$ cat src/rtl/fetch_seq_pkg.sv
// Shared types and constants for the instruction-fetch sequencer.
// The state encoding and pc-update selects are used by the FSM and by pc_unit.
package fetch_seq_pkg;

  localparam int DEF_PC_W  = 8;
  localparam int DEF_IMM_W = 4;

  localparam int unsigned RESET_PC = 0;

  typedef enum logic [2:0] {
    ST_IDLE   = 3'd0,
    ST_FETCH  = 3'd1,
    ST_ISSUE  = 3'd2,
    ST_EXEC   = 3'd3,
    ST_HALTED = 3'd4
  } state_e;

  typedef enum logic [1:0] {
    PC_HOLD = 2'd0,
    PC_INC  = 2'd1,
    PC_ABS  = 2'd2,
    PC_REL  = 2'd3
  } pc_sel_e;

endpackage

$ cat src/rtl/fetch_sequencer_pc_unit.sv
// Program counter register with its next-pc mux.
// Relative offsets are sign-extended and all arithmetic wraps modulo 2^PC_W.
module pc_unit
  import fetch_seq_pkg::*;
#(
  parameter int PC_W  = DEF_PC_W,
  parameter int IMM_W = DEF_IMM_W
) (
  input  logic             clk,
  input  logic             reset,
  input  pc_sel_e          sel_i,
  input  logic [PC_W-1:0]  abs_i,
  input  logic [IMM_W-1:0] rel_i,
  output logic [PC_W-1:0]  pc_o
);

  logic [PC_W-1:0]         pc_q;
  logic [PC_W-1:0]         pc_d;
  logic signed [IMM_W-1:0] rel_s;
  logic signed [PC_W-1:0]  rel_ext;

  assign rel_s   = rel_i;
  assign rel_ext = PC_W'(rel_s);

  always_comb begin
    pc_d = pc_q;
    case (sel_i)
      PC_INC:  pc_d = pc_q + PC_W'(1);
      PC_ABS:  pc_d = abs_i;
      PC_REL:  pc_d = pc_q + $unsigned(rel_ext);
      default: pc_d = pc_q;
    endcase
  end

  always_ff @(posedge clk) begin
    if (reset) begin
      pc_q <= PC_W'(RESET_PC);
    end else begin
      pc_q <= pc_d;
    end
  end

  assign pc_o = pc_q;

endmodule

$ cat src/rtl/fetch_sequencer.sv
// Instruction-fetch sequencer: fetches one byte per instruction over a req/ready
// handshake, pulses load_ir, then applies halt/jump/branch once execution completes.
module fetch_sequencer
  import fetch_seq_pkg::*;
#(
  parameter int PC_W  = DEF_PC_W,
  parameter int IMM_W = DEF_IMM_W
) (
  input  logic             clk,
  input  logic             reset,
  input  logic             run,
  output logic             mem_req,
  output logic [PC_W-1:0]  mem_addr,
  input  logic             mem_ready,
  input  logic [7:0]       mem_data,
  output logic [7:0]       instr,
  output logic             load_ir,
  input  logic             exec_done,
  input  logic             halt,
  input  logic             jump,
  input  logic [PC_W-1:0]  jump_target,
  input  logic             branch,
  input  logic [IMM_W-1:0] branch_off,
  output logic [PC_W-1:0]  pc,
  output logic             halted
);

  state_e     state_q, state_d;
  pc_sel_e    pc_sel;
  logic [7:0] instr_q, instr_d;

  always_ff @(posedge clk) begin
    if (reset) begin
      state_q <= ST_IDLE;
      instr_q <= 8'h00;
    end else begin
      state_q <= state_d;
      instr_q <= instr_d;
    end
  end

  always_comb begin
    state_d = state_q;
    instr_d = instr_q;
    pc_sel  = PC_HOLD;
    case (state_q)
      ST_IDLE: begin
        if (run) state_d = ST_FETCH;
      end
      ST_FETCH: begin
        // Once issued, a fetch completes regardless of run.
        if (mem_ready) begin
          instr_d = mem_data;
          pc_sel  = PC_INC;
          state_d = ST_ISSUE;
        end
      end
      ST_ISSUE: begin
        state_d = ST_EXEC;
      end
      ST_EXEC: begin
        if (exec_done) begin
          if (halt) begin
            state_d = ST_HALTED;
          end else begin
            if (jump)        pc_sel = PC_ABS;
            else if (branch) pc_sel = PC_REL;
            state_d = run ? ST_FETCH : ST_IDLE;
          end
        end
      end
      ST_HALTED: begin
        state_d = ST_HALTED;
      end
      default: begin
        state_d = ST_IDLE;
      end
    endcase
  end

  pc_unit #(
    .PC_W  (PC_W),
    .IMM_W (IMM_W)
  ) u_pc (
    .clk   (clk),
    .reset (reset),
    .sel_i (pc_sel),
    .abs_i (jump_target),
    .rel_i (branch_off),
    .pc_o  (pc)
  );

  assign mem_req  = (state_q == ST_FETCH);
  assign mem_addr = mem_req ? pc : '0;
  assign load_ir  = (state_q == ST_ISSUE);
  assign halted   = (state_q == ST_HALTED);
  assign instr    = instr_q;

endmodule

$ cat config.mk
export PLATFORM = ihp-sg13g2
export DESIGN_NAME = fetch_sequencer
export DESIGN_NICKNAME = d
export VERILOG_FILES = /design/src/rtl/fetch_seq_pkg.sv /design/src/rtl/fetch_sequencer_pc_unit.sv /design/src/rtl/fetch_sequencer.sv
export SDC_FILE = /design/constraint.sdc
export NUM_CORES = 1
export LEC_CHECK = 0
export BUFFER_PORTS_ARGS = -buffer_cell sg13g2_buf_2
export CORE_UTILIZATION = 47
export DETAILED_ROUTE_END_ITERATION = 6
export PLACE_DENSITY = 0.76
export SETUP_SLACK_MARGIN = 0.15
export SYNTH_ARGS = -nofsm -noshare
export SYNTH_HDL_FRONTEND = slang
export SYNTH_HIERARCHICAL = 1
export SYNTH_SLANG_ARGS = --single-unit
export TNS_END_PERCENT = 30
$ cat constraint.sdc
create_clock -name clk -period 1.8 [get_ports clk]
set_input_delay 0 -clock clk [delete_from_list [all_inputs] [get_ports clk]]
set_output_delay 0 -clock clk [all_outputs]
set_load 0.02 [all_outputs]
==> reports/results.txt, run 1 <==
The run finished with clean final reports. In the routed layout, each cell is associated on average with a via count of 5.52. The sequential cell area fraction in the yosys report came out at 36.3%. The die width came out at 109 um. The run gives 9 as the maximum number of pins on one net before global-route repair. The summed instance area of the synthesized netlist is 2560 um2. In this run the deepest clock path goes through 2 buffers.

Setup repair after global routing could not meet its margin everywhere. The number of I/O port buffers is 54. For this design the top-level I/O count stands at 55.

The first global-routing pass estimated 8830 um of wire. The congestion estimate from routability-driven global placement came to 0.547. The detail route stage leaves a number of antenna-violating nets equal to 0. The average instance in the mapped netlist occupies 14.9 um2. Buffering stage count on the worst path with inverters included: 3.

The worst setup path is captured at a flop. The antenna diode instance count came out at 0. Number of failing hold endpoints at the final stage: 0. The area added between synthesis and finish works out to 33.0%.

The clock skew is 0.0129 ns, and the cell count after synthesis is 172. The path type of the worst min-delay path is in2reg. After detailed routing, the Metal3 layer carries 2450 um of wire. The die covers 11800 um2. The total placed cells including tap cells is 249, and the flop and latch count out of synthesis is 19. The floorplan has 19 rows.

The estimated wirelength of the detail-placed design was 4330 um. The multi-input combinational cells in the finished layout cover a total of 1490 um2. For this run, the top clock speed supported by timing is 0.604 GHz.

The run gives 0 as the leftover overflow at the end of global routing. Power spread over the standard cell area amounts to 281 nW/um2. The routed design has 5650 um of wire.

The number of global-route vias before repair was 1455. The number of antenna violations at the first check in global routing is 0. The worst setup slack for register-to-register paths came out at 0.14 ns. The clock insertion delay at the later pin of the skew report is 0.19 ns, and the global-route usage over all layers is 6.52%. Counting every sink on the clock net gives 19. The critical path goes through nand3_1, nor4_2, nand3b_1, buf_1, buf_2, a22oi_1, buf_2, xnor2_1, a21oi_1, a221oi_1. For this run, the post-layout net count is 295.

The post-route minimum period was 1.66 ns; the number of iterations in the first detailed-routing pass was 4. The first routing iteration left 95 violations. Of all nets on the critical path, the largest fanout is 5. The number of distinct library cell variants in the gate-level netlist after synthesis is 30, and the max capacitance violation total is 0. Detailed routing placed a total of 138 um of wire on Metal4. The run gives 0 as the max-fanout violation count.

The tools report the max-slew violation total from the final report as 0. The run gives 2.81 mV as the maximum vdd drop. The actual slew at the worst max-slew pin was 0.268 ns. The number of warnings printed during yosys synthesis was 4; the reported leakage power was 131 nW. For the worst setup path, the data arrival time is 1.72 ns.

Counting the fill cells in the layout gives 297. On the worst path, the slowest cell contributes a delay of 0.25 ns. Summing all flip-flop and latch instances after layout gives 933 um2. The final total negative setup slack came out at 0 ns. The height of the die came out at 109 um. In the finished design, the share of the clock period the worst path needs comes to 92.0%. For the number of levels in the clock H-tree, the log shows 2.

The post-detailed-route wirelength per cell is 21.1 um. The detailed router placed 1480 vias in this run. The number of clock buffers inserted by TritonCTS was 5. The element type at the critical path start was a flop. Clock root buffer master: sg13g2_buf_4.

Once the floorplan was initialized, standard cells occupied 48.6% of the core. The category of cells accounting for the largest share of critical-path delay was simple AND/OR/NAND/NOR gates. The main flop type after synthesis was sg13g2_dfrbpq_1.

The design received a total of 0 well taps at floorplan. The layout cell share with drive strength beyond 1 works out to 27.2%. The critical path is of the reg2reg type. The number of setup violations in the final report is 0, and the required time at the worst-slack endpoint is 1.86 ns.

The relative max-transition margin is 89.3%. TritonCTS built the clock tree. For this block, wires on Metal2 add up to 3060 um. The slowest library cell on the worst path was sg13g2_nor4_2. For the area of the core, the log shows 5270 um2.

Clock-pin slew was measured on the worst setup and hold paths at 0.05 ns. The logs give 268 for the final standard cell count with taps included and fillers excluded and 0 for the residual DRC count. Cell with the most instances on the worst path: sg13g2_buf_2.
-- cells by family after synthesis --
logic type | after synthesis | share of synthesized area [%]
other | 2 | 0.567
AOI/OAI and AO/OA | 27 | 11.0
DFF | 19 | 36.3
buffers and inverters | 15 | 6.09
muxes | 17 | 12.0
xor gates and xnor gates | 2 | 1.13
and+or+nand+nor | 90 | 32.8
-- report_power, final --
group	total [mW]	internal (mW)	switching (mW)
clock network	0.224	0.116	0.107
logic	0.134	0.0644	0.0696
registers	0.598	0.591	0.00729
total	0.956	0.772	0.184
-- flip-flops by register name (all words and copies together), names as in the netlist --
signal,cells
state_q,3
instr,8
u_pc/pc_o,8
-- cells in the mapped netlist (5+ instances only) --
cell | count | share of area [%]
sg13g2_nor2_1 | 9 | 2.5
sg13g2_and2_1 | 12 | 4.2
sg13g2_a21oi_1 | 10 | 3.5
sg13g2_a22oi_1 | 5 | 2.1
sg13g2_nor2b_1 | 19 | 6.7
sg13g2_dfrbpq_1 | 19 | 36
sg13g2_o21ai_1 | 6 | 2.1
sg13g2_inv_1 | 6 | 1.3
sg13g2_nand2_1 | 10 | 2.8
sg13g2_mux2_1 | 17 | 12
sg13g2_nand2b_1 | 6 | 2.1
sg13g2_nand3_1 | 11 | 3.9
-- stage by stage --
stage	power [mW]	hold slack (ns)	utilization (%)	cell area [um2]	worst slack (ns)
after floorplan	0.681	0.0527	-	2690	0.123
after global placement	0.729	0.174	60.0	3160	0.0736
after detailed placement	0.731	0.178	60.0	3160	0.0164
after CTS	0.953	-0.0166	62.8	3310	0.146
after global routing	0.988	0.00913	64.6	3410	0.00934
final	0.956	0.0121	64.6	3410	0.143
-- cells in the final DEF, fill, tap and decap left out --
cell type,n
sg13g2_and2_1,12
sg13g2_a221oi_1,4
sg13g2_nand2b_1,6
sg13g2_a22oi_1,5
sg13g2_dlygate4sd3_1,3
sg13g2_nand2_1,10
sg13g2_a21o_1,2
sg13g2_buf_2,57
sg13g2_mux2_1,17
sg13g2_buf_4,6
sg13g2_nand2_2,1
sg13g2_dfrbpq_1,18
sg13g2_o21ai_1,6
sg13g2_dfrbpq_2,1
sg13g2_and3_1,3
sg13g2_nand3_1,11
sg13g2_nor3_2,2
sg13g2_and4_1,2
sg13g2_nor3_1,4
sg13g2_xnor2_1,2
sg13g2_buf_1,21
sg13g2_tiehi,19
sg13g2_or2_2,2
sg13g2_or2_1,2
sg13g2_a21oi_1,8
sg13g2_nor2_1,9
sg13g2_nor2b_1,19
sg13g2_inv_1,7
sg13g2_a21oi_2,2
sg13g2_nor4_1,2
sg13g2_nand4_1,1
sg13g2_nand3b_1,2
sg13g2_nor4_2,2
-- what timing repair did --
item / in CTS / in global routing
endpoints found under the hold margin: 4 / 1
hold buffers: 2 / 1
setup buffers: 2 / 6
pin swaps: 0 / 9
setup endpoints to repair: 6 / 7
resized for setup: 2 / 6
-- worst reg2reg max path, stage by stage (launching register included) --
cell	delay, ns
sg13g2_dfrbpq_2	0.20
sg13g2_nand3_1	0.14
sg13g2_nor4_2	0.25
sg13g2_nand3b_1	0.20
sg13g2_buf_1	0.11
sg13g2_buf_2	0.08
sg13g2_a22oi_1	0.13
sg13g2_buf_2	0.12
sg13g2_xnor2_1	0.09
sg13g2_a21oi_1	0.08
sg13g2_a221oi_1	0.14
-- final timing paths --
check	from	endpoint	cells past startpoint
worst min register to register	u_pc/pc_o[1]$_SDFFE_PP0P_	u_pc/pc_o[1]$_SDFFE_PP0P_	2
worst max register to register	state_q[0]$_SDFFE_PP0P_	u_pc/pc_o[2]$_SDFFE_PP0P_	10
worst max-delay path	state_q[0]$_SDFFE_PP0P_	u_pc/pc_o[2]$_SDFFE_PP0P_	10
worst min-delay path	run	state_q[0]$_SDFFE_PP0P_	3
-- per-layer routing --
layer / track usage [%] / share of wire, %
Metal2: 16.7 / 54
Metal4: 0 / 2.4
Metal5: 0 / 0
Metal3: 10.2 / 43
-- area by class of cell --
cell class                      instances  area share (%)
Clock buffer                            7            2.56
Clock inverter                          1           0.160
Multi-Input combinational cell        136            43.8
Sequential cell                        19            27.4
Timing Repair Buffer                   80            21.1
Tie cell                               19            4.05
Inverter                                6           0.958
Note: power is estimated with default switching activity, not from simulation.
==> run 2: changes to the inputs <==
--- a/config.mk
+++ b/config.mk
@@ -9,6 +9,7 @@
 export CORE_UTILIZATION = 47
 export DETAILED_ROUTE_END_ITERATION = 6
 export PLACE_DENSITY = 0.76
+export REMOVE_ABC_BUFFERS = 1
 export SETUP_SLACK_MARGIN = 0.15
 export SYNTH_ARGS = -nofsm -noshare
 export SYNTH_HDL_FRONTEND = slang
==> run 2 against run 1 <==
Compared with the run above: worst hold slack better by 0.010 ns; utilization fell by 0.17 points; critical path depth did not move; clock power fell by 12%; largest cell class unchanged; total power is 2.3% lower; count of clock-buffer cells in the layout down 2; clock skew down 0.0087 ns; sequential power about the same; routed wire length decreased by 2.3%; cell count shrank 0.75%; first-iteration DRC count fell by 3.2%; die area did not move.
==> reports/results.txt, run 2 (synthesis gave the netlist of run 1 again) <==
For this run, the post-layout net count is 295. The final hold slack is 0.0223 ns. The flow ran to the end, and the final reports show no timing, DRC or antenna violations. The library cell used most frequently in the layout, excluding fill and tap cells, is sg13g2_buf_2. The logs give 1368 for the number of global-route vias before repair and 92 for the DRC marker count from the first detailed-route iteration. The core region is 5270 um2. The first global-routing pass estimated 8630 um of wire. Slowest library cell on the worst path: sg13g2_dfrbpq_2. For this run, the number of standard cells in the final layout without fillers is 266. The number of primary I/O pins was 55; the post-detailed-route wirelength per cell was 20.7 um.

The category of cells accounting for the largest share of critical-path delay is simple AND/OR/NAND/NOR gates. After global routing the overflow that remains totals 0. Between clock sinks in the finished design, the worst skew comes to 0.00415 ns.

The layout cell share with drive strength beyond 1 was 27.8%. For the maximum vdd drop, the log shows 5.38 mV. The number of rows created at floorplan came out at 19.

The post-route minimum period was 1.59 ns. In the routed layout, each cell is associated on average with a via count of 5.34. In this run the worst hold path is classified as in2reg. The element type at the critical path start is a flop.

Post-route fraction of the period consumed by the critical path: 88.5%. The repair_antennas step left the layout with diodes totalling 0. The buffering stage count on the worst path with inverters included was 1.

CTS placed an instance of sg13g2_buf_4 at the clock tree root. Global routing used 6.40% of the available tracks across all layers. Entering global routing, the biggest net connects 9 pins. The die is 109 um wide.

The logs give 0.934 mW for the final total power and 11800 um2 for the total die area. The maximum fanout along the worst path was 8; the area added between synthesis and finish was 32.6%. The final instance area is 3400 um2. The worst setup path is of the reg2reg kind. The clock passes through at most 2 buffers. The max-fanout violation count was 0. The global placement routability congestion is 0.515.

The number of clock buffers added by TritonCTS is 5. The overall routed net length came out at 5510 um. Summing all placed instances gives a cell area of 3150 um2.

The clock net in this run drives a total of 19 sinks. For this run, the detailed router's first-pass iteration total came to 4. The tools report the tapcell count as 0. The worst pin sits at a relative slew slack of 88.0%. The clock edge transition at the registers on the reported setup and hold paths is 0.04 ns, and the height of the die is 109 um. At the pin with the least slew margin, the transition time is 0.302 ns. TritonCTS built the clock tree. The worst setup slack for register-to-register paths was 0.21 ns; the required time at the worst-slack endpoint was 1.85 ns.

Setup violations remaining at the end of the flow were counted as 0. In this run the static leakage power is 135 nW. The max-slew violation total from the final report is 0, and the total placed cells including tap cells is 248.

The total power divided by cell area is 275 nW/um2, and the estimated wirelength of the detail-placed design is 4450 um. In the layout the commonest cells are sg13g2_buf_2 (56), sg13g2_nor2b_1 (19), sg13g2_tiehi (19), sg13g2_buf_1 (19). The number of I/O port buffers was 54; the final worst-path setup slack was 0.207 ns. Data on the critical path arrives at its endpoint at 1.65 ns.

The count of nets left with antenna violations once routing finished came out at 0. For this configuration, the core starts out at a cell density of 48.6%. The number of levels in the clock H-tree was 2. The critical path goes through nand3_1, nor4_2, or2_2, nand3b_1, buf_1, a22oi_1, mux2_1, nor2b_1, a21oi_1, a221oi_1.

The residual DRC count was 0; the number of failing hold endpoints at the final stage was 0. At the later pin of the worst-skew pair, clock insertion delay measures 0.19 ns. The maximum cell stage delay along the critical path came out at 0.20 ns. Number of antenna violations at the first check in global routing: 0.

For this run, the top clock speed supported by timing is 0.628 GHz. The tool flagged a number of max-cap violations equal to 0. The detailed router placed 1421 vias in this run. Setup repair after global routing could not meet its margin everywhere. The tools report the kind of end point of the critical path as a flop. The worst setup timing slack at the placement stage is 0.00910 ns.
## run 2: changes by cell type in the layout (fill, tap and decap cells not counted)
cell             delta
sg13g2_buf_1        -2
sg13g2_a21oi_1      +1
sg13g2_a21oi_2      -1
sg13g2_buf_2        -1
sg13g2_buf_4        +1
sg13g2_dfrbpq_1     -1
sg13g2_dfrbpq_2     +1
sg13g2_nand2_1      -1
sg13g2_nand2_2      +1
## run 2: through the flow
stage / TNS (ns) / util (%)
CTS: 0 / 63.3
detailed placement: 0 / 59.8
global placement: 0 / 59.8
global route: 0 / 64.4
finish: 0 / 64.4
floorplan: -2.84 / -
## run 2: metal layers
layer / share of wire [%] / routed length (um) / vias to the layer above / track usage [%]
Metal2: 55 / 3050 / 612 / 17.1
Metal3: 43 / 2350 / 25 / 9.49
Metal4: 2.0 / 110 / 0 / 0
Metal5: 0 / 0 / - / 0
Metal1: - / - / 784 / -
## run 2: final timing paths
path                                start                   endpoint  cells past startpoint
setup / recovery  state_q[1]$_SDFFE_PP0P_  u_pc/pc_o[2]$_SDFFE_PP0P_                     10
hold / removal             jump_target[3]  u_pc/pc_o[3]$_SDFFE_PP0P_                      3
setup reg to reg  state_q[1]$_SDFFE_PP0P_  u_pc/pc_o[2]$_SDFFE_PP0P_                     10
hold reg to reg   state_q[1]$_SDFFE_PP0P_    state_q[1]$_SDFFE_PP0P_                      2
## run 2: report_power, final
part           total (mW)  switching (mW)  internal (mW)
Combinational       0.135          0.0700         0.0652
Clock               0.198          0.0946          0.104
Sequential          0.600         0.00799          0.592
## run 2: worst reg2reg max path, stage delays in order, from the launching register on
cell,delay [ns]
sg13g2_dfrbpq_2,0.20
sg13g2_nand3_1,0.14
sg13g2_nor4_2,0.13
sg13g2_or2_2,0.16
sg13g2_nand3b_1,0.14
sg13g2_buf_1,0.11
sg13g2_a22oi_1,0.16
sg13g2_mux2_1,0.15
sg13g2_nor2b_1,0.09
sg13g2_a21oi_1,0.04
sg13g2_a221oi_1,0.14
## run 2: repair_timing
item                                    CTS  global route
gates resized for setup                   6             6
pin swaps                                 1             8
endpoints found under the setup margin    6             8
setup buffers                             5             4
hold endpoints to repair                  4             0
hold buffers                              3             0
## run 2: cell type report
| cell class | instances | area (um2) |
|---|---|---|
| sequential | 19 | 934 |
| multi-input combinational | 136 | 1490 |
| clock inverter | 1 | 5.44 |
| inverter | 6 | 32.7 |
| tie | 19 | 138 |
| fill | 289 | 1880 |
| timing repair buffer | 80 | 724 |
| clock buffer | 5 | 72.6 |
==> run 3: changes to the inputs <==
--- a/config.mk
+++ b/config.mk
@@ -5,10 +5,11 @@
 export SDC_FILE = /design/constraint.sdc
 export NUM_CORES = 1
 export LEC_CHECK = 0
+export ABC_AREA = 1
 export BUFFER_PORTS_ARGS = -buffer_cell sg13g2_buf_2
-export CORE_UTILIZATION = 47
+export CORE_UTILIZATION = 45
 export DETAILED_ROUTE_END_ITERATION = 6
-export PLACE_DENSITY = 0.76
+export PLACE_DENSITY = 0.75
 export REMOVE_ABC_BUFFERS = 1
 export SETUP_SLACK_MARGIN = 0.15
 export SYNTH_ARGS = -nofsm -noshare
==> run 3 against run 2 <==
Compared with the run above: clock skew decreased by 0.00063 ns; sequential power increased by 3%; worst hold slack got worse by 0.0054 ns; area after synthesis decreased by 10%; worst setup slack got worse by 0.24 ns; register-to-register slack got worse by 0.24 ns; cell area decreased by 5.1%; critical path depth increased by 9; highest routed layer is now Metal5; the run now ends with setup timing unresolved; maximum frequency decreased by 13%; non-clock buffer count increased by 8; first-iteration DRC count increased by 52%; sequential share of layout area increased by 1.5 points.
==> reports/results.txt, run 3 <==
The flow ran to the end, but the final reports show violations. The checks that failed: setup timing. The path type of the worst min-delay path is in2reg. The floorplan step set the die height to 107 um. The number of buffers and inverters on the critical path is 4. Setup repair after global routing could not meet its margin everywhere. After the last flow step, the layout net total stands at 311. For this run, the number of standard cells in the final layout without fillers is 282.

From synthesis to final layout, the design area changed by 40.0%. Once placement completed, the tool counted placed cells totaling 252. sg13g2_dfrbpq_1 takes more of the synthesized area than any other cell.

Clock tree synthesis found a total of 19 sinks. The area of placed instances is 2930 um2. For the finished layout, the period the worst path requires is 1.83 ns. Final worst-path setup slack: -0.0304 ns.

Across every metal layer, demand over resource in global routing totals 7.13%. The final layout contains routed wiring with a total length of 5550 um. The number of failing hold endpoints at the final stage is 0, and the data arrival time of the critical path is 1.90 ns.

The category of the critical setup timing path was reg2reg. Entering global routing, the biggest net connects 9 pins. The tool flagged a number of max-cap violations equal to 0. The average instance area after synthesis is 13.2 um2, and the global placement routability congestion is 0.540. The number of distinct library cell variants in the gate-level netlist after synthesis is 27.

Most common cell after layout, fill and taps aside: sg13g2_buf_2. The cell count after synthesis came out at 175. Based on the critical path, the design can be clocked at up to 0.546 GHz. The die covers 11300 um2. TritonCTS built the clock tree. Summing all non-filler instances in the final layout gives an area of 3220 um2. In this run the tightest slew margin relative to its limit is 84.9%. At the pin with the least slew margin, the transition time is 0.378 ns. The max-fanout violation count is 0. The category of cells accounting for the largest share of critical-path delay was simple AND/OR/NAND/NOR gates. The clock passes through at most 2 buffers.

The area of the core is 4830 um2, and the max-slew violation total from the final report is 0. The summed instance area of the synthesized netlist is 2300 um2. Traced cell by cell, the critical path runs through inv_4, nand3_1, nor3_2, inv_2, o21ai_1, nand2_2, nor2b_2, nor2_2, o21ai_1, buf_1, nand2_2, nand2_2, nand2_2, nand3_1, buf_1, nand2_1, xnor2_1, nand2_1, a21oi_1. The clock insertion delay at the later pin of the skew report was 0.19 ns; the number of clock buffers inserted by TritonCTS was 5. Between clock sinks in the finished design, the worst skew comes to 0.00352 ns. Detailed routing placed a total of 2280 um of wire on Metal3. The run gives 18 as the number of rows created at floorplan. The routed length on Metal2 is 3060 um. Routed signal wires occupy layers up through Metal5.

The final critical path takes up 102% of the cycle. By instance count, the leading cell after synthesis is sg13g2_inv_1. Counting stages on the worst path, the most repeated cell is sg13g2_nand2_2.

The number of global-route vias before repair was 1404; the number of warnings printed during yosys synthesis was 4. Kind of end point of the critical path: a flop. Among all flip-flop cells after synthesis, the most frequent one is sg13g2_dfrbpq_1. The detailed router finished its first iteration with 140 violations. Data on the critical path is required at its endpoint by 1.86 ns. The tapcell count was 0; the reported leakage power was 117 nW. The run gives 40.4% as the sequential cell area fraction in the yosys report. The maximum fanout along the worst path is 3, and the antenna diode instance count is 0. After detailed routing, the number of remaining DRC violations is 0. The post-detailed-route wirelength per cell is 19.7 um, and the top cell type's share of synthesized area is 40.4%. Ranked by total cell area, the synthesized netlist is headed by sg13g2_dfrbpq_1 (40%), sg13g2_a21oi_1 (7.5%), sg13g2_o21ai_1 (6.7%).

The layout cell share with drive strength beyond 1 is 28.0%. The run gives 0 as the number of antenna violations at the first check in global routing. In this run the tool buffered the top-level ports with 54 buffer cells. The number of iterations in the first detailed-routing pass was 4; the vias per cell was 5.17.

For this design the ratio of total power to cell area is 303 nW/um2. By count the netlist is led by sg13g2_inv_1 (28), sg13g2_a21oi_1 (19), sg13g2_dfrbpq_1 (19), sg13g2_o21ai_1 (17), sg13g2_nand2_1 (16). The logs give 207 um for the Metal4 layer wire length in the routed design and 0 for the number of routed nets with antenna violations. The effective utilization at floorplan is 47.6%, and the maximum vdd drop is 2.99 mV. In the layout the commonest cells are sg13g2_buf_2 (55), sg13g2_buf_1 (31), sg13g2_inv_1 (28). Across all hold checks on the routed design, the worst slack comes to 0.0168 ns. Leftover overflow at the end of global routing: 0.

Setup violations remaining at the end of the flow were counted as 4. The synthesized design contains 19 register bits. The tools report the element type at the critical path start as a flop.

The maximum cell stage delay along the critical path works out to 0.20 ns. Fill cells in the final layout number 264. During I/O placement, the number of pins put on the boundary was 55. In this run the clock root is driven by a sg13g2_buf_4. The estimated wirelength of the detail-placed design came out at 4250 um. On the critical path, the stage with the largest delay is an instance of sg13g2_dfrbpq_2.

The detailed router placed 1458 vias in this run. The first global-routing pass estimated 8650 um of wire. The H-tree was split into 2 levels. The clock edge transition at the registers on the reported setup and hold paths is 0.04 ns. Die width: 107 um.
==> run 3: changes by cell type in the layout (fill, tap and decap cells not counted), sizes merged, moves of 5 or more <==
cell / before / now
and2: 12 / 1
o21ai: 6 / 17
nor2b: 19 / 14
nor2: 9 / 14
nand2: 11 / 23
a21oi: 10 / 19
mux2: 17 / 0
buf: 82 / 91
inv: 7 / 30
==> run 3: worst min-delay path, cell delays in order <==
cell and delay (ns):
sg13g2_buf_2 0.06, sg13g2_o21ai_1 0.08, sg13g2_a21oi_1 0.03
==> run 3: worst paths after layout <==
path / from / endpoint / slack, ns / cells past startpoint
max reg2reg: state_q[2]$_SDFFE_PP0P_ / u_pc/pc_o[5]$_SDFFE_PP0P_ / -0.03 / 19
max: state_q[2]$_SDFFE_PP0P_ / u_pc/pc_o[5]$_SDFFE_PP0P_ / -0.03 / 19
min reg2reg: instr[7]$_SDFFE_PP0P_ / instr[7]$_SDFFE_PP0P_ / 0.29 / 2
min: mem_data[5] / instr[5]$_SDFFE_PP0P_ / 0.02 / 3
==> run 3: layout make-up <==
class                      instances  area [um2]  share of cell area, %
sequential                        19         936                   29.0
inverter                          29         165                   5.12
clock inverter                     1        5.44                  0.169
multi-input combinational        121        1150                   35.7
clock buffer                       5        72.6                   2.25
tie                               19         138                   4.28
timing repair buffer              88         757                   23.5
==> run 3: timing repair <==
| action | CTS | global route |
|---|---|---|
| resized for setup | 1 | 6 |
| endpoints found under the hold margin | 6 | 0 |
| gates cloned | 0 | 0 |
| setup buffers | 15 | 7 |
| hold buffers | 2 | 0 |
| pin swaps | 5 | 10 |
| setup endpoints to repair | 4 | 8 |
==> run 3: routing by layer <==
| layer | vias up | track usage (%) |
|---|---|---|
| Metal1 | 778 | - |
| Metal2 | 624 | 18.8 |
| Metal3 | 54 | 10.4 |
| Metal4 | 2 | 0.347 |
| Metal5 | - | 0 |
==> run 3: power by group <==
| group | switching, mW | total, mW | internal [mW] |
|---|---|---|---|
| registers | 0.0126 | 0.618 | 0.606 |
| clock network | 0.0974 | 0.201 | 0.104 |
| logic | 0.0898 | 0.157 | 0.0670 |
==> run 3: logic make-up after synthesis <==
kind of cell / count (synthesis) / synth area share (%)
AND/OR/NAND/NOR: 71 / 27.5
AO/OA/AOI/OAI: 44 / 18.2
buffers and inverters: 33 / 9.46
flip-flops: 19 / 40.4
XOR/XNOR: 6 / 3.78
other: 2 / 0.630
==> run 3: stage by stage <==
step / setup WS [ns] / TNS [ns] / power, mW / util (%)
6_report: -0.0304 / -0.0587 / 0.976 / 66.7
3_3_place_gp: 0.0599 / 0 / 0.772 / 60.7
2_1_floorplan: -0.120 / -0.273 / 0.704 / -
4_1_cts: 0.0176 / 0 / 0.981 / 65.3
5_1_grt: -0.158 / -0.624 / 1.02 / 66.7
3_5_place_dp: -0.0759 / -0.165 / 0.774 / 60.7
